### src/rtl/rv_mem_pkg.sv
// rv_mem_pkg: opcode, access-size, writeback-select and FSM encodings shared by the memory stage
package rv_mem_pkg;
    localparam logic [6:0] OP_LOAD  = 7'b0000011;
    localparam logic [6:0] OP_STORE = 7'b0100011;
    localparam logic [2:0] F3_B  = 3'b000;
    localparam logic [2:0] F3_H  = 3'b001;
    localparam logic [2:0] F3_W  = 3'b010;
    localparam logic [2:0] F3_BU = 3'b100;
    localparam logic [2:0] F3_HU = 3'b101;
    localparam logic [1:0] SZ_B  = 2'b00;
    localparam logic [1:0] SZ_H  = 2'b01;
    localparam logic [1:0] M2R_ALU  = 2'b00;
    localparam logic [1:0] M2R_LOAD = 2'b01;
    localparam logic [1:0] M2R_PC4  = 2'b10;
    typedef enum logic [0:0] {S_IDLE = 1'b0, S_WAIT = 1'b1} state_t;
endpackage

### src/rtl/lsu_align.sv
// lsu_align: store lane/byte-enable generation and load lane extract with sign/zero extension
//   funct3     in  3   access size (bits 1:0) and unsigned flag (bit 2)
//   addr_lo    in  2   low effective-address bits selecting the lane
//   store_data in  32  rs2 store value
//   rdata      in  32  read word from data memory
//   be         out 4   byte enables
//   wdata      out 32  lane-replicated store data
//   load_data  out 32  extracted and extended load value
import rv_mem_pkg::*;

module lsu_align (
    input  logic [2:0]  funct3,
    input  logic [1:0]  addr_lo,
    input  logic [31:0] store_data,
    input  logic [31:0] rdata,
    output logic [3:0]  be,
    output logic [31:0] wdata,
    output logic [31:0] load_data
);
    logic [1:0]  size;
    logic [7:0]  lb;
    logic [15:0] lh;
    logic        sx;
    always_comb begin
        size      = funct3[1:0];
        sx        = ~funct3[2];
        lb        = rdata[{addr_lo, 3'b000} +: 8];
        lh        = addr_lo[1] ? rdata[31:16] : rdata[15:0];
        be        = size == SZ_B ? 4'b0001 << addr_lo :
                    size == SZ_H ? (addr_lo[1] ? 4'b1100 : 4'b0011) : 4'b1111;
        wdata     = size == SZ_B ? {4{store_data[7:0]}} :
                    size == SZ_H ? {2{store_data[15:0]}} : store_data;
        load_data = size == SZ_B ? {{24{sx & lb[7]}}, lb} :
                    size == SZ_H ? {{16{sx & lh[15]}}, lh} : rdata;
    end
endmodule

### src/rtl/mem_stage_lsu.sv
// mem_stage_lsu: RV32I memory stage - dmem req/ack handshake with timeout, upstream stall, MEM/WB register
//   clk, rst (async, active-high)
//   ex_mem_*   in   EX/MEM register outputs (instr, ALUOut, rs2_data, pc, mem_to_reg, regWrite, rd)
//   dmem_*     out  req/we/addr/be/wdata held stable until dmem_ack; dmem_ack/dmem_rdata in
//   mem_stall  out  holds EX/MEM and earlier stages while an access is outstanding
//   dmem_timeout out one-cycle pulse when an access is aborted after ACK_TIMEOUT cycles
//   mem_wb_*   out  MEM/WB register
// Optional MEM_MISALIGN_TRAP_EN: misaligned half/word accesses trap (misalign_exc, mem_wb_badaddr)
import rv_mem_pkg::*;

module mem_stage_lsu #(
    parameter int XLEN        = 32,
    parameter int ACK_TIMEOUT = 16
) (
    input  logic            clk,
    input  logic            rst,
    input  logic [31:0]     ex_mem_instr,
    input  logic [XLEN-1:0] ex_mem_ALUOut,
    input  logic [XLEN-1:0] ex_mem_rs2_data,
    input  logic [XLEN-1:0] ex_mem_pc,
    input  logic [1:0]      ex_mem_mem_to_reg,
    input  logic            ex_mem_regWrite,
    input  logic [4:0]      ex_mem_rd,
    output logic            dmem_req,
    output logic            dmem_we,
    output logic [XLEN-1:0] dmem_addr,
    output logic [3:0]      dmem_be,
    output logic [XLEN-1:0] dmem_wdata,
    input  logic            dmem_ack,
    input  logic [XLEN-1:0] dmem_rdata,
    output logic            mem_stall,
    output logic            dmem_timeout,
`ifdef MEM_MISALIGN_TRAP_EN
    output logic            misalign_exc,
    output logic [XLEN-1:0] mem_wb_badaddr,
`endif
    output logic [XLEN-1:0] mem_wb_alu_out,
    output logic [XLEN-1:0] mem_wb_load_data,
    output logic [XLEN-1:0] mem_wb_pc,
    output logic [1:0]      mem_wb_mem_to_reg,
    output logic            mem_wb_regWrite,
    output logic [4:0]      mem_wb_rd
);
    localparam int CW = ACK_TIMEOUT > 1 ? $clog2(ACK_TIMEOUT) : 1;
    state_t          state;
    logic [CW-1:0]   cnt;
    logic            is_load, is_store, misalign, access, timeout, bubble;
    logic [3:0]      be;
    logic [XLEN-1:0] load_ext;
    logic            unused_instr;
    assign unused_instr = ^{ex_mem_instr[31:15], ex_mem_instr[11:7]};
    lsu_align u_align (
        .funct3     (ex_mem_instr[14:12]),
        .addr_lo    (ex_mem_ALUOut[1:0]),
        .store_data (ex_mem_rs2_data),
        .rdata      (dmem_rdata),
        .be         (be),
        .wdata      (dmem_wdata),
        .load_data  (load_ext)
    );
    always_comb begin
        is_load      = ex_mem_instr[6:0] == OP_LOAD;
        is_store     = ex_mem_instr[6:0] == OP_STORE;
`ifdef MEM_MISALIGN_TRAP_EN
        // funct3[1] marks a word access, funct3[0] a half access
        misalign     = (is_load | is_store) & ~rst &
                       (ex_mem_instr[13] ? |ex_mem_ALUOut[1:0] : ex_mem_instr[12] & ex_mem_ALUOut[0]);
        misalign_exc = misalign;
`else
        misalign     = 1'b0;
`endif
        // reset kills the request combinationally so a mid-WAIT reset drops req at once
        access       = (is_load | is_store) & ~misalign & ~rst;
        // an ack arriving in the final WAIT cycle still wins over the abort
        timeout      = ACK_TIMEOUT != 0 && state == S_WAIT && !dmem_ack && cnt == CW'(ACK_TIMEOUT - 1);
        dmem_req     = access & ~timeout;
        mem_stall    = dmem_req & ~dmem_ack;
        dmem_timeout = timeout;
        bubble       = mem_stall | timeout | misalign;
        dmem_we      = dmem_req & is_store;
        dmem_be      = dmem_req ? be : 4'b0000;
        dmem_addr    = {ex_mem_ALUOut[XLEN-1:2], 2'b00};
    end
    always_ff @(posedge clk or posedge rst) begin
        if (rst) begin
            state             <= S_IDLE;
            cnt               <= '0;
            mem_wb_alu_out    <= '0;
            mem_wb_load_data  <= '0;
            mem_wb_pc         <= '0;
            mem_wb_mem_to_reg <= '0;
            mem_wb_regWrite   <= 1'b0;
            mem_wb_rd         <= '0;
`ifdef MEM_MISALIGN_TRAP_EN
            mem_wb_badaddr    <= '0;
`endif
        end else begin
            state             <= mem_stall ? S_WAIT : S_IDLE;
            cnt               <= state == S_WAIT && mem_stall ? cnt + 1'b1 : '0;
            mem_wb_alu_out    <= bubble ? '0 : ex_mem_ALUOut;
            mem_wb_load_data  <= bubble || !is_load ? '0 : load_ext;
            mem_wb_pc         <= bubble ? '0 : ex_mem_pc;
            mem_wb_mem_to_reg <= bubble ? '0 : ex_mem_mem_to_reg;
            mem_wb_regWrite   <= !bubble && ex_mem_regWrite && !is_store;
            mem_wb_rd         <= bubble ? '0 : ex_mem_rd;
`ifdef MEM_MISALIGN_TRAP_EN
            if (misalign) mem_wb_badaddr <= ex_mem_ALUOut;
`endif
        end
    end
endmodule

### config.mk
export PLATFORM = ihp-sg13g2
export DESIGN_NAME = mem_stage_lsu
export DESIGN_NICKNAME = d
export VERILOG_FILES = /design/src/rtl/rv_mem_pkg.sv /design/src/rtl/lsu_align.sv /design/src/rtl/mem_stage_lsu.sv
export SDC_FILE = /design/constraint.sdc
export NUM_CORES = 1
export LEC_CHECK = 0
export BUFFER_PORTS_ARGS = -buffer_cell sg13g2_buf_4
export CORE_ASPECT_RATIO = 0.7
export CORE_MARGIN = 24
export CORE_UTILIZATION = 48
export DETAILED_ROUTE_END_ITERATION = 8
export PLACE_DENSITY = 0.86
export SKIP_CTS_REPAIR_TIMING = 1
export SKIP_LAST_GASP = 1
export SYNTH_ARGS = -nofsm -noshare
export SYNTH_HDL_FRONTEND = slang
export SYNTH_SLANG_ARGS = --single-unit
### constraint.sdc
create_clock -name clk -period 4.8 [get_ports clk]
set_input_delay 0.24 -clock clk [delete_from_list [all_inputs] [get_ports clk]]
set_output_delay 0.24 -clock clk [all_outputs]
set_load 0.02 [all_outputs]
==> Yosys cells after proc, flatten, opt, wreduce, memory -nomap -nowiden <==
Cells that the tools add are included.
{ "totals": {"input_bits": 171, "register_bits": 109, "output_inout_bits": 176} }
{ "op_classes": {"mux": 16, "eq_ne": 4, "add_sub_neg": 1, "n_bitwise": 12, "shift": 2, "n_reduce_logical": 11} }
{ "op_table": {"columns": ["cell", "n"], "rows": [
  ["$mux W32", 7],
  ["$shiftx A32 B6 Y8", 1],
  ["$mux W4", 5],
  ["$mux W16", 1],
  ["$eq A7 B2 Y1 const B", 1],
  ["$eq A7 B6 Y1 const B", 1],
  ["$and A1 B1 Y1", 6],
  ["$logic_and A1 B1 Y1", 5],
  ["$mux W5", 1],
  ["$add A4 B1 Y4 const B", 1],
  ["$eq A4 B4 Y1 const B", 1],
  ["$logic_not A1 Y1", 4],
  ["$not A1 Y1", 4],
  ["$shl A1 B2 Y4 const A", 1],
  ["$eq A2 B1 Y1 const B", 1],
  ["$logic_not A2 Y1", 1],
  ["$mux W2", 1],
  ["$or A1 B1 Y1", 2],
  ["$logic_or A1 B1 Y1", 1],
  ["$mux W1", 1]
]} }

==> Logic depth before layout (Yosys ltp) <==
Gate-level depths: netlist of run 1.
{ "depth": {"ltp_word": 10, "ltp_mapped": 7} }

==> Modules after synthesis <==
Synthesis of run 1 repeated with hierarchy kept, for this count alone.
{ "unflattened": {"cells_unflattened": 600, "hier_area_um2": 9771.8} }
{ "by_module_without_submodules": {"columns": ["mod", "area_each_um2", "cells_each", "n_inst"], "rows": [
  ["mem_stage_lsu", 7861.8, 412, 1],
  ["lsu_align", 1910.0, 188, 1]
]} }

==> Least setup slack after synthesis of run 1 <==
OpenSTA, ideal clock, no wires.
{ "synth_timing": {"path_type": "input to output", "start": "in rst", "end": "out dmem_be[1]", "n_path_buf": 1, "setup_slack_ns": 2.073, "t_required_ns": 4.560, "cell_stages": 4, "arrival_ns": 2.487, "cell_sequence": "inv_1 > nand3_1 > buf_4 > a21oi_1"} }
{ "synth_between": {"elab_chain_cells": 4} }
{ "synth_rtl": {"columns": ["item", "line", "text"], "rows": [
  ["from (decl)", "mem_stage_lsu.sv:16", "input logic rst,"],
  ["$not A1 Y1", "mem_stage_lsu.sv:73", "access = (is_load | is_store) & ~misalign & ~rst;"],
  ["$and A1 B1 Y1", "mem_stage_lsu.sv:73", null],
  ["$and A1 B1 Y1", "mem_stage_lsu.sv:76", "dmem_req = access & ~timeout;"],
  ["$mux W4", "mem_stage_lsu.sv:81", "dmem_be = dmem_req ? be : 4'b0000;"],
  ["to (decl)", "mem_stage_lsu.sv:27", "output logic [3:0] dmem_be,"]
]} }
No other way between the ends.

==> Worst setup path after layout of run 1 <==
{ "layout_timing": {"start": "reg cnt[0]", "end": "out dmem_be[1]"} }
{ "layout_between": {"elab_chain_cells": 5} }
{ "layout_rtl": {"columns": ["item", "line", "text"], "rows": [
  ["from (decl)", "mem_stage_lsu.sv:46", "logic [CW-1:0] cnt;"],
  ["from (signal assigned)", "mem_stage_lsu.sv:99", "cnt <= state == S_WAIT && mem_stall ? cnt + 1'b1 : '0;"],
  ["$eq A4 B4 Y1", "mem_stage_lsu.sv:75", "timeout = ACK_TIMEOUT != 0 && state == S_WAIT && !dmem_ack && cnt == CW'(ACK_TIMEOUT - 1);"],
  ["$logic_and A1 B1 Y1", "mem_stage_lsu.sv:75", null],
  ["$not A1 Y1", "mem_stage_lsu.sv:76", null],
  ["$and A1 B1 Y1", "mem_stage_lsu.sv:76", null],
  ["$mux W4", "mem_stage_lsu.sv:81", null]
]} }
No other way between the ends.

==> results of run 1 <==
-- where the power goes --
group | total, mW | internal (mW) | switching (mW)
clock | 0.747 | 0.500 | 0.246
sequential | 1.25 | 1.24 | 0.00641
combinational | 0.287 | 0.154 | 0.133
-- cell families after synthesis --
group,Yosys count
buffers and inverters,88
XOR/XNOR,3
other,1
AO/OA/AOI/OAI,69
multiplexers,38
flip-flops,109
AND/OR/NAND/NOR,163
-- cells in the final DEF (no fill, tap or decap), drive strengths merged --
| cell | n |
|---|---|
| a21oi | 36 |
| a221oi | 7 |
| a22oi | 1 |
| and2 | 79 |
| and3 | 2 |
| buf | 392 |
| dfrbpq | 109 |
| inv | 18 |
| mux2 | 37 |
| mux4 | 1 |
| nand2 | 37 |
| nand2b | 4 |
| nand3 | 5 |
| nand3b | 4 |
| nor2 | 15 |
| nor2b | 2 |
| nor3 | 11 |
| nor4 | 2 |
| o21ai | 25 |
| or2 | 1 |
| or3 | 1 |
| tielo | 2 |
| xnor2 | 2 |
| xor2 | 1 |
-- metrics by stage --
step	power, mW	hold WS [ns]	cell area, um2
after floorplan	1.379	0.2558	9155
after global placement	1.535	0.2698	13390
after detailed placement	1.544	0.2964	13390
after CTS	2.292	0.06934	14160
after global routing	2.340	0.05476	14160
final	2.280	0.09190	14160
-- critical path, stage by stage, from the launching register on --
cell and delay (ns):
sg13g2_dfrbpq_1 0.21, sg13g2_nand3_1 0.08, sg13g2_or3_1 0.13, sg13g2_nand3_1 0.24, sg13g2_buf_1 0.20, sg13g2_a21oi_1 0.11, sg13g2_buf_4 0.13
-- cell type report --
| cell class | count | area share |
|---|---|---|
| timing repair buffer | 375 | 0.3573 |
| inverter | 15 | 0.005895 |
| tie | 2 | 0.001025 |
| clock inverter | 3 | 0.001153 |
| sequential | 109 | 0.3772 |
| multi-input combinational | 273 | 0.2045 |
| clock buffer | 17 | 0.05293 |
-- final timing paths --
| check | end | slack [ns] |
|---|---|---|
| min | mem_wb_rd[3] | 0.09 |
| min in group asynchronous | mem_wb_pc[26] | 0.30 |
| max in group asynchronous | mem_wb_rd[3] | 3.51 |
| max reg2reg | mem_wb_load_data[2] | 3.27 |
| min reg2reg | cnt[0] | 0.31 |
| max | dmem_be[1] | 3.17 |
-- per-layer routing --
layer	vias up	share of wire	wire [um]
Metal4	2	0.019	559
Metal1	2236	-	-
Metal3	94	0.41	11820
Metal2	2132	0.57	16530
Metal5	-	0.00024	7
==> tab_implementation.tex, run 1 <==
\begin{tabular}{lr}
\hline
Metric & Value \\
\hline
\multicolumn{2}{l}{\textbf{Detailed routing}} \\
\quad Vias post-DR & 4464 \\
\quad Total length of routed wires & 28910 um \\
\quad Count of routing violations after the opening detailed-route iteration & 322 \\
\quad Router iterations before antenna repair & 4 \\
\quad Via-to-Cell Ratio & 5.622 \\
\quad Count of antenna-violating nets left after detailed routing & 0 \\
\quad Post-DR wirelength/cell & 36.41 um \\
\quad Final routed DRC violation total & 0 \\
\multicolumn{2}{l}{\textbf{Critical path}} \\
\quad Startpoint class of the critical path & flop \\
\quad Start-to-end type of the worst setup path & flop to output port \\
\quad Endpoint arrival time on the critical path & 1.39 ns \\
\quad Worst Setup End Kind & output port \\
\quad Critical path fanouts, max & 7 \\
\quad Worst Path Required & 4.56 ns \\
\quad Worst flop-to-flop path startpoint & cnt[0] \\
\quad Critical path startpoint & cnt[0] \\
\quad Length in cells of the worst reg-to-reg path & 7 \\
\multicolumn{2}{l}{\textbf{Finish}} \\
\quad Final cell count without fillers & 794 \\
\quad Area used by sequential logic in the layout & 0.005340 mm2 \\
\quad Total Nets Final & 964 \\
\quad Fill cell total of the finished layout & 710 \\
\quad Number of antenna repair diodes & 0 \\
\quad Util after Layout & 0.7845 \\
\quad Post-synthesis to final-layout area growth & 54.76\% \\
\quad Largest registers ranked by flip-flop count & mem\_wb\_alu\_out x32, mem\_wb\_load\_data x32, mem\_wb\_pc x32 \\
\quad Area of the multi-input gates & 0.002896 mm2 \\
\quad Share of cells above drive strength 1 & 0.4408 \\
\multicolumn{2}{l}{\textbf{Timing}} \\
\quad Count of endpoints failing setup in the final report & 0 \\
\quad Total negative setup slack & 0 ns \\
\quad Fmax & 611.7 MHz \\
\quad Slew at the pin with the worst max-slew slack & 0.5103 ns \\
\quad Relative slew slack & 0.7965 \\
\quad Min Clock Period, post-route & 1.635 ns \\
\quad Number of endpoints with negative hold slack in the final report & 0 \\
\quad Pins over their fanout limit & 1 \\
\quad Worst Clk Skew & 0.003819 ns \\
\quad RSZ-0062 raised after global routing & no \\
\quad Setup WS post-layout & 3.165 ns \\
\quad Share of the cycle needed by the critical path after routing & 0.3406 \\
\quad Max-slew violations & 0 \\
\multicolumn{2}{l}{\textbf{Die}} \\
\quad Die boundary width & 213.0 um \\
\quad Core region area & 0.01805 mm2 \\
\quad Overall die area & 0.03483 mm2 \\
\quad Number of well taps & 0 \\
\quad Floorplan die height & 163.5 um \\
\quad Initial standard-cell utilization of the core & 0.5069 \\
\quad Number of standard-cell rows in the floorplan & 29 \\
\quad Number of top-level pins & 347 \\
\multicolumn{2}{l}{\textbf{Logic synthesis}} \\
\quad Dominant combinational cell family by area after synthesis & simple AND/OR/NAND/NOR gates \\
\quad Count of cell types in the netlist & 34 \\
\quad Flip-flop cell with the highest count after synthesis & sg13g2\_dfrbpq\_1 \\
\quad Most repeated cell in the gate-level netlist after synthesis & sg13g2\_dfrbpq\_1 \\
\quad Proportion of netlist area held by the largest area contributor & 0.5837 \\
\quad Post-Synthesis Cell Area & 0.009148 mm2 \\
\quad Number of instances in the synthesized netlist & 471 \\
\quad Fraction of synthesized area in multiplexers & 0.07755 \\
\quad Seq/Total Area, Yosys & 0.5837 \\
\quad Synth top area cells & sg13g2\_dfrbpq\_1 58\%, sg13g2\_and2\_1 7.8\%, sg13g2\_mux2\_1 7.3\% \\
\quad Top post-synthesis cells by count & 109 x sg13g2\_dfrbpq\_1, 79 x sg13g2\_and2\_1, 51 x sg13g2\_buf\_1 \\
\quad Parity-gate share of the synthesized area counting xor and xnor cells & 0.004760 \\
\quad Dominant cell type by area after synthesis & sg13g2\_dfrbpq\_1 \\
\quad Compound-cell area share of the yosys netlist & 0.07338 \\
\quad Mean instance size in the synthesized netlist & 19.42 um2 \\
\quad Seq cells post-synth & 109 \\
\quad Synthesis warning total & 1 \\
\quad Simple-gate area share of the yosys netlist & 0.1608 \\
\multicolumn{2}{l}{\textbf{Worst hold path}} \\
\quad HP Class & input port to flop \\
\quad Number of instances on the worst hold path & 2 \\
\quad Start point of the worst hold path & ex\_mem\_rd[3] \\
\multicolumn{2}{l}{\textbf{Global routing}} \\
\quad Vias in the first global route & 4697 \\
\quad GRT Total Usage & 0.1091 \\
\quad Maximum number of pins on one net before global-route repair & 17 \\
\quad Top Usage Layer GRT & Metal2 \\
\quad Remaining Overflow, GRT & 0 \\
\quad Global routing usage on Metal2 & 0.2960 \\
\quad Antenna violations before repair & 0 \\
\quad Global Route Metal4 Usage & 0 \\
\quad Metal3 usage in global routing & 0.1568 \\
\quad Global-route wire length before repair & 40760 um \\
\multicolumn{2}{l}{\textbf{Placed design}} \\
\quad Weighted congestion at the end of routability-driven global placement & 0.6038 \\
\quad Pre-CTS setup slack & 3.085 ns \\
\quad Number of placed instances, taps included & 774 \\
\quad Detailed placement HPWL & 25240 um \\
\quad Count of buffers from port buffering & 322 \\
\multicolumn{2}{l}{\textbf{Clock network}} \\
\quad CTS tree & built \\
\quad Num Clock Sinks & 109 \\
\quad Clock Root Buffer & sg13g2\_buf\_8 \\
\quad Maximum clock insertion buffer count & 2 \\
\quad Later-pin clock latency in the skew report & 0.29 ns \\
\quad Reg clk slew, reported paths & 0.03 ns \\
\quad CTS Buf Count & 17 \\
\quad H-tree depth & 4 \\
\multicolumn{2}{l}{\textbf{Run}} \\
\quad Max-cap violations & 0 \\
\multicolumn{2}{l}{\textbf{Pwr}} \\
\quad Pwr dens & 161.0 mW/mm2 \\
\quad Max rail drop VDD & 0.002440 V \\
\quad Leakage power & 395.5 nW \\
\multicolumn{2}{l}{\textbf{Run status}} \\
\quad Outcome & finished with violations \\
\quad Violations in the final reports & max-fanout violations \\
\hline
\end{tabular}
(Power assumes the default switching activity.)
==> run 2, diff against run 1 <==
--- a/config.mk
+++ b/config.mk
@@ -8,9 +8,9 @@
 export BUFFER_PORTS_ARGS = -buffer_cell sg13g2_buf_4
 export CORE_ASPECT_RATIO = 0.7
 export CORE_MARGIN = 24
-export CORE_UTILIZATION = 48
+export CORE_UTILIZATION = 45
 export DETAILED_ROUTE_END_ITERATION = 8
-export PLACE_DENSITY = 0.86
+export PLACE_DENSITY = 0.81
 export SKIP_CTS_REPAIR_TIMING = 1
 export SKIP_LAST_GASP = 1
 export SYNTH_ARGS = -nofsm -noshare
==> constraint.sdc (replaced) <==
create_clock -name clk -period 1.59 [get_ports clk]
set_input_delay 0.0795 -clock clk [delete_from_list [all_inputs] [get_ports clk]]
set_output_delay 0.0795 -clock clk [all_outputs]
set_load 0.02 [all_outputs]
==> run 2 against run 1 <==
The flow still finishes with violations (max-fanout violations). Sequential share of layout area fell by 3.8 points. Worst setup slack got worse by 3.0 ns. Global-route usage fell by 0.55 points. Register-to-register slack got worse by 3.0 ns. Worst hold slack got worse by 0.053 ns. Critical endpoint is now mem_stall. Largest power group unchanged. Highest routed layer is now Metal4.
==> tab_implementation.tex, run 2 (same netlist as run 1, synthesis figures left out) <==
\begin{tabular}{lr}
\hline
Metric & Value \\
\hline
\multicolumn{2}{l}{\textbf{Clock network}} \\
\quad Maximum clock insertion buffer count & 2 \\
\quad Num Clock Sinks & 109 \\
\quad CTS Buf Count & 17 \\
\quad Reg clk slew, reported paths & 0.03 ns \\
\quad Clock Root Buffer & sg13g2\_buf\_8 \\
\quad Later-pin clock latency in the skew report & 0.30 ns \\
\quad CTS tree & built \\
\quad H-tree depth & 4 \\
\multicolumn{2}{l}{\textbf{Finish}} \\
\quad Post-synthesis to final-layout area growth & 72.27\% \\
\quad Total Nets Final & 1066 \\
\quad Number of antenna repair diodes & 0 \\
\quad Most common cell after layout, fill and taps aside & sg13g2\_buf\_4 \\
\quad Area of the multi-input gates & 0.002896 mm2 \\
\quad Most frequent cells in the layout & 322 x sg13g2\_buf\_4, 109 x sg13g2\_dfrbpq\_1, 92 x sg13g2\_dlygate4sd3\_1 \\
\quad Share of cells above drive strength 1 & 0.3962 \\
\quad Final cell count without fillers & 896 \\
\quad Fill cell total of the finished layout & 663 \\
\quad Largest registers ranked by flip-flop count & mem\_wb\_alu\_out x32, mem\_wb\_load\_data x32, mem\_wb\_pc x32 \\
\quad Util after Layout & 0.8156 \\
\quad Area used by sequential logic in the layout & 0.005340 mm2 \\
\multicolumn{2}{l}{\textbf{Global routing}} \\
\quad Antenna violations before repair & 0 \\
\quad GRT Total Usage & 0.1036 \\
\quad Maximum number of pins on one net before global-route repair & 17 \\
\quad Global-route wire length before repair & 40840 um \\
\quad Remaining Overflow, GRT & 0 \\
\quad Vias in the first global route & 4764 \\
\multicolumn{2}{l}{\textbf{Run}} \\
\quad Max-cap violations & 0 \\
\multicolumn{2}{l}{\textbf{Detailed routing}} \\
\quad Count of routing violations after the opening detailed-route iteration & 400 \\
\quad Router iterations before antenna repair & 4 \\
\quad Vias post-DR & 5037 \\
\quad Total length of routed wires & 33060 um \\
\quad Final routed DRC violation total & 0 \\
\quad Post-DR wirelength/cell & 36.90 um \\
\quad Detail Route Metal3 WL & 12250 um \\
\quad Count of antenna-violating nets left after detailed routing & 0 \\
\quad Metal4 WL & 1578 um \\
\quad Metal2 routed wirelength after detailed routing & 19240 um \\
\quad Via-to-Cell Ratio & 5.622 \\
\multicolumn{2}{l}{\textbf{Worst hold path}} \\
\quad Number of instances on the worst hold path & 3 \\
\quad Hold-critical path endpoint & mem\_wb\_load\_data[1] \\
\quad Start point of the worst hold path & dmem\_rdata[1] \\
\quad HP Class & input port to flop \\
\multicolumn{2}{l}{\textbf{Timing}} \\
\quad Setup WS post-layout & 0.2005 ns \\
\quad Max-slew violations & 0 \\
\quad Count of endpoints failing setup in the final report & 0 \\
\quad Min Clock Period, post-route & 1.389 ns \\
\quad Fmax & 719.7 MHz \\
\quad Share of the cycle needed by the critical path after routing & 0.8739 \\
\quad Pins over their fanout limit & 1 \\
\quad Relative slew slack & 0.8464 \\
\quad RSZ-0062 raised after global routing & no \\
\quad Total negative setup slack & 0 ns \\
\quad Slew at the pin with the worst max-slew slack & 0.3850 ns \\
\quad Worst Clk Skew & 0.004047 ns \\
\quad Number of endpoints with negative hold slack in the final report & 0 \\
\multicolumn{2}{l}{\textbf{Run status}} \\
\quad Outcome & finished with violations \\
\quad Violations in the final reports & max-fanout violations \\
\multicolumn{2}{l}{\textbf{Critical path}} \\
\quad Worst Setup End Kind & output port \\
\quad Length in cells of the worst reg-to-reg path & 7 \\
\quad Endpoint arrival time on the critical path & 1.31 ns \\
\quad Standard cell with the maximum stage delay on the critical path & sg13g2\_dlygate4sd3\_1 \\
\quad Longest individual stage delay on the worst path & 0.37 ns \\
\quad Most frequent cell on the critical path & sg13g2\_buf\_4 \\
\quad Startpoint class of the critical path & input port \\
\quad Critical path fanouts, max & 6 \\
\quad Reg2reg setup slack & 0.30 ns \\
\quad Start-to-end type of the worst setup path & input port to output port \\
\quad Worst flop-to-flop path startpoint & cnt[0] \\
\quad Endpoint of the lowest-slack register-to-register path & mem\_wb\_regWrite \\
\quad Worst Path Required & 1.51 ns \\
\quad Critical Path, Cell by Cell & dlygate4sd3\_1 -> buf\_4 -> nand2b\_1 -> or3\_1 -> nand3\_1 -> buf\_1 -> nor2\_1 -> buf\_4 \\
\multicolumn{2}{l}{\textbf{Pwr}} \\
\quad Max rail drop VDD & 0.008993 V \\
\quad Power, Total & 7.095 mW \\
\quad Pwr dens & 450.2 mW/mm2 \\
\quad Leakage power & 418.9 nW \\
\multicolumn{2}{l}{\textbf{Die}} \\
\quad Number of top-level pins & 347 \\
\quad Initial standard-cell utilization of the core & 0.4734 \\
\quad Die boundary width & 218.4 um \\
\quad Core region area & 0.01932 mm2 \\
\quad Number of well taps & 0 \\
\quad Number of standard-cell rows in the floorplan & 30 \\
\quad Floorplan die height & 167.3 um \\
\quad Overall die area & 0.03654 mm2 \\
\multicolumn{2}{l}{\textbf{Placed design}} \\
\quad Detailed placement HPWL & 24770 um \\
\quad Number of placed instances, taps included & 784 \\
\quad Pre-CTS setup slack & 0.3428 ns \\
\quad Weighted congestion at the end of routability-driven global placement & 0.6044 \\
\quad Count of buffers from port buffering & 322 \\
\hline
\end{tabular}
## run 2: worst max-delay path by stage
stage / startpoint / endpoint / slack, ns / depth (start not counted)
after floorplan: rst / state / 0.44 / 4
after CTS: cnt[0] / dmem_be[1] / 0.26 / 6
final: dmem_ack / mem_stall / 0.20 / 8
after global placement: ex_mem_instr[6] / mem_wb_load_data[0] / 0.37 / 6
after global routing: dmem_ack / mem_wb_regWrite / 0.1 / 9
after detailed placement: dmem_ack / mem_wb_pc[27] / 0.34 / 8
## run 2: power by group
part	total [mW]	internal [mW]	switching (mW)
clock	2.30	1.51	0.787
combinational	1.03	0.590	0.442
sequential	3.76	3.74	0.0223
## run 2: routing by layer
metal | vias up | part of all wire | track usage
Metal2 | 2431 | 0.58 | 0.2776
Metal5 | - | 0 | 0
Metal1 | 2444 | - | -
Metal3 | 162 | 0.37 | 0.1493
Metal4 | 0 | 0.048 | 0.002156
## run 2: layout make-up
cell class | instances | area share
tie | 2 | 0.0009210
multi-input combinational | 273 | 0.1837
sequential | 109 | 0.3388
clock buffer | 17 | 0.04755
inverter | 15 | 0.005641
clock inverter | 3 | 0.001036
timing repair buffer | 477 | 0.4223
## run 2: through the flow
step / hold slack [ns] / cell area [um2]
floorplan: 0.1396 / 9161
global placement: 0.2291 / 13490
detailed placement: 0.2298 / 13490
CTS: -0.08963 / 14260
global route: 0.02426 / 15760
finish: 0.03904 / 15760
## run 2: critical path, delay by kind of cell
family                 cells  cell delay [ns]
and+or+nand+nor            4             0.47
buffers and inverters      4             0.77
==> run 3, diff against run 2 <==
--- a/config.mk
+++ b/config.mk
@@ -11,6 +11,8 @@
 export CORE_UTILIZATION = 45
 export DETAILED_ROUTE_END_ITERATION = 8
 export PLACE_DENSITY = 0.81
+export RECOVER_POWER = 25
+export REMOVE_ABC_BUFFERS = 1
 export SKIP_CTS_REPAIR_TIMING = 1
 export SKIP_LAST_GASP = 1
 export SYNTH_ARGS = -nofsm -noshare
==> constraint.sdc (replaced) <==
create_clock -name clk -period 1.4 [get_ports clk]
set_input_delay 0.07 -clock clk [delete_from_list [all_inputs] [get_ports clk]]
set_output_delay 0.07 -clock clk [all_outputs]
set_load 0.02 [all_outputs]
==> run 3 against run 2 <==
The run still ends with max-fanout violations unresolved. Die area stayed put. Worst setup slack lost 0.15 ns. First-iteration DRC count fell by 15%. Sequential share of layout area rose by 0.27 points. Critical path depth unchanged. Clock power is 11% higher. Routed wire length decreased by 3.1%.
==> tab_implementation.tex, run 3 (same netlist as run 1, synthesis figures left out) <==
\begin{tabular}{lr}
\hline
Metric & Value \\
\hline
\multicolumn{2}{l}{\textbf{Die}} \\
\quad Number of top-level pins & 347 \\
\quad Die boundary width & 218.4 um \\
\quad Number of well taps & 0 \\
\quad Floorplan die height & 167.3 um \\
\quad Number of standard-cell rows in the floorplan & 30 \\
\quad Initial standard-cell utilization of the core & 0.4734 \\
\quad Overall die area & 0.03654 mm2 \\
\quad Core region area & 0.01932 mm2 \\
\multicolumn{2}{l}{\textbf{Detailed routing}} \\
\quad Count of routing violations after the opening detailed-route iteration & 339 \\
\quad Vias post-DR & 4916 \\
\quad Post-DR wirelength/cell & 35.85 um \\
\quad Via-to-Cell Ratio & 5.499 \\
\quad Router iterations before antenna repair & 5 \\
\quad Final routed DRC violation total & 0 \\
\quad Total length of routed wires & 32050 um \\
\quad Count of antenna-violating nets left after detailed routing & 0 \\
\multicolumn{2}{l}{\textbf{Critical path}} \\
\quad Worst Path Required & 1.33 ns \\
\quad Worst Setup End Kind & output port \\
\quad Start-to-end type of the worst setup path & input port to output port \\
\quad Endpoint arrival time on the critical path & 1.28 ns \\
\quad Critical path fanouts, max & 7 \\
\quad Startpoint class of the critical path & input port \\
\multicolumn{2}{l}{\textbf{Timing}} \\
\quad Count of endpoints failing setup in the final report & 0 \\
\quad Pins over their fanout limit & 1 \\
\quad Share of the cycle needed by the critical path after routing & 0.9621 \\
\quad Worst Clk Skew & 0.003523 ns \\
\quad Number of endpoints with negative hold slack in the final report & 0 \\
\quad Relative slew slack & 0.8014 \\
\quad Fmax & 742.4 MHz \\
\quad Total negative setup slack & 0 ns \\
\quad Min Clock Period, post-route & 1.347 ns \\
\quad Slew at the pin with the worst max-slew slack & 0.4979 ns \\
\quad Max-slew violations & 0 \\
\multicolumn{2}{l}{\textbf{Clock network}} \\
\quad Reg clk slew, reported paths & 0.03 ns \\
\quad Later-pin clock latency in the skew report & 0.29 ns \\
\quad Maximum clock insertion buffer count & 2 \\
\quad CTS tree & built \\
\quad Clock Root Buffer & sg13g2\_buf\_8 \\
\quad Num Clock Sinks & 109 \\
\quad H-tree depth & 4 \\
\quad CTS Buf Count & 17 \\
\multicolumn{2}{l}{\textbf{Finish}} \\
\quad Post-synthesis to final-layout area growth & 70.90\% \\
\quad Number of antenna repair diodes & 0 \\
\quad Most frequent cells in the layout & 314 x sg13g2\_buf\_4, 109 x sg13g2\_dfrbpq\_1, 85 x sg13g2\_dlygate4sd3\_1 \\
\quad Area of the multi-input gates & 0.002901 mm2 \\
\quad Most common cell after layout, fill and taps aside & sg13g2\_buf\_4 \\
\quad Share of cells above drive strength 1 & 0.3904 \\
\quad Area used by sequential logic in the layout & 0.005340 mm2 \\
\quad Fill cell total of the finished layout & 678 \\
\quad Largest registers ranked by flip-flop count & mem\_wb\_alu\_out x32, mem\_wb\_load\_data x32, mem\_wb\_pc x32 \\
\quad Total Nets Final & 1064 \\
\multicolumn{2}{l}{\textbf{Global routing}} \\
\quad GRT Total Usage & 0.1050 \\
\quad Maximum number of pins on one net before global-route repair & 17 \\
\quad Remaining Overflow, GRT & 0 \\
\quad Vias in the first global route & 4865 \\
\quad Global-route wire length before repair & 41710 um \\
\quad Antenna violations before repair & 0 \\
\multicolumn{2}{l}{\textbf{Pwr}} \\
\quad Power, Total & 7.987 mW \\
\quad Max rail drop VDD & 0.01577 V \\
\quad Leakage power & 421.5 nW \\
\quad Pwr dens & 510.9 mW/mm2 \\
\multicolumn{2}{l}{\textbf{Placed design}} \\
\quad Weighted congestion at the end of routability-driven global placement & 0.6255 \\
\quad Count of buffers from port buffering & 322 \\
\quad Detailed placement HPWL & 25230 um \\
\multicolumn{2}{l}{\textbf{Run status}} \\
\quad Violations in the final reports & max-fanout violations \\
\quad Outcome & finished with violations \\
\multicolumn{2}{l}{\textbf{Run}} \\
\quad Max-cap violations & 0 \\
\multicolumn{2}{l}{\textbf{Worst hold path}} \\
\quad HP Class & input port to flop \\
\hline
\end{tabular}
[run 3: layer usage]
metal	routed length, um	part of all wire	track usage
Metal2	18170	0.57	0.2719
Metal3	13000	0.41	0.1591
Metal4	873	0.027	0.001557
Metal5	11	0.00034	0
[run 3: area by class of cell]
type | instances | area share
Clock buffer | 17 | 0.04793
Tie cell | 2 | 0.0009284
Clock inverter | 3 | 0.001044
Multi-Input combinational cell | 273 | 0.1856
Sequential cell | 109 | 0.3415
Timing Repair Buffer | 475 | 0.4177
Inverter | 15 | 0.005338
[run 3: stage by stage]
step	util	cell area [um2]	hold slack (ns)	cells	worst slack (ns)
2_1_floorplan	-	8334	0.1301	399	-1.579
3_3_place_gp	0.6999	13520	0.2204	787	0.2065
3_5_place_dp	0.6999	13520	0.2208	787	0.1811
4_1_cts	0.7395	14290	-0.09606	807	-0.02423
5_1_grt	0.8091	15630	0.003517	894	-0.03782
6_report	0.8091	15630	0.005898	894	0.05307
[run 3: worst max-delay path, cell delays in order]
cell and delay, ns:
sg13g2_dlygate4sd3_1 0.36, sg13g2_buf_4 0.11, sg13g2_nand2b_1 0.10, sg13g2_or3_1 0.12, sg13g2_nand3_1 0.13, sg13g2_buf_2 0.16, sg13g2_a21oi_1 0.10, sg13g2_buf_4 0.13
[run 3: path summary, 6_finish.rpt]
check	slack (ns)	startpoint	cells after the start	end
worst max-delay path	0.05	dmem_ack	8	dmem_be[1]
worst min-delay path	0.006	dmem_rdata[22]	3	mem_wb_load_data[22]
worst max register to register	0.15	cnt[0]	8	mem_wb_pc[27]
worst min register to register	0.28	state	2	cnt[0]
max in group asynchronous	0.60	rst	4	mem_wb_alu_out[23]
min in group asynchronous	0.31	rst	2	mem_wb_load_data[25]
[run 3: power breakdown]
group | internal (mW) | total, mW | switching, mW
clock | 1.71 | 2.56 | 0.849
sequential | 4.25 | 4.27 | 0.0232
combinational | 0.650 | 1.15 | 0.500
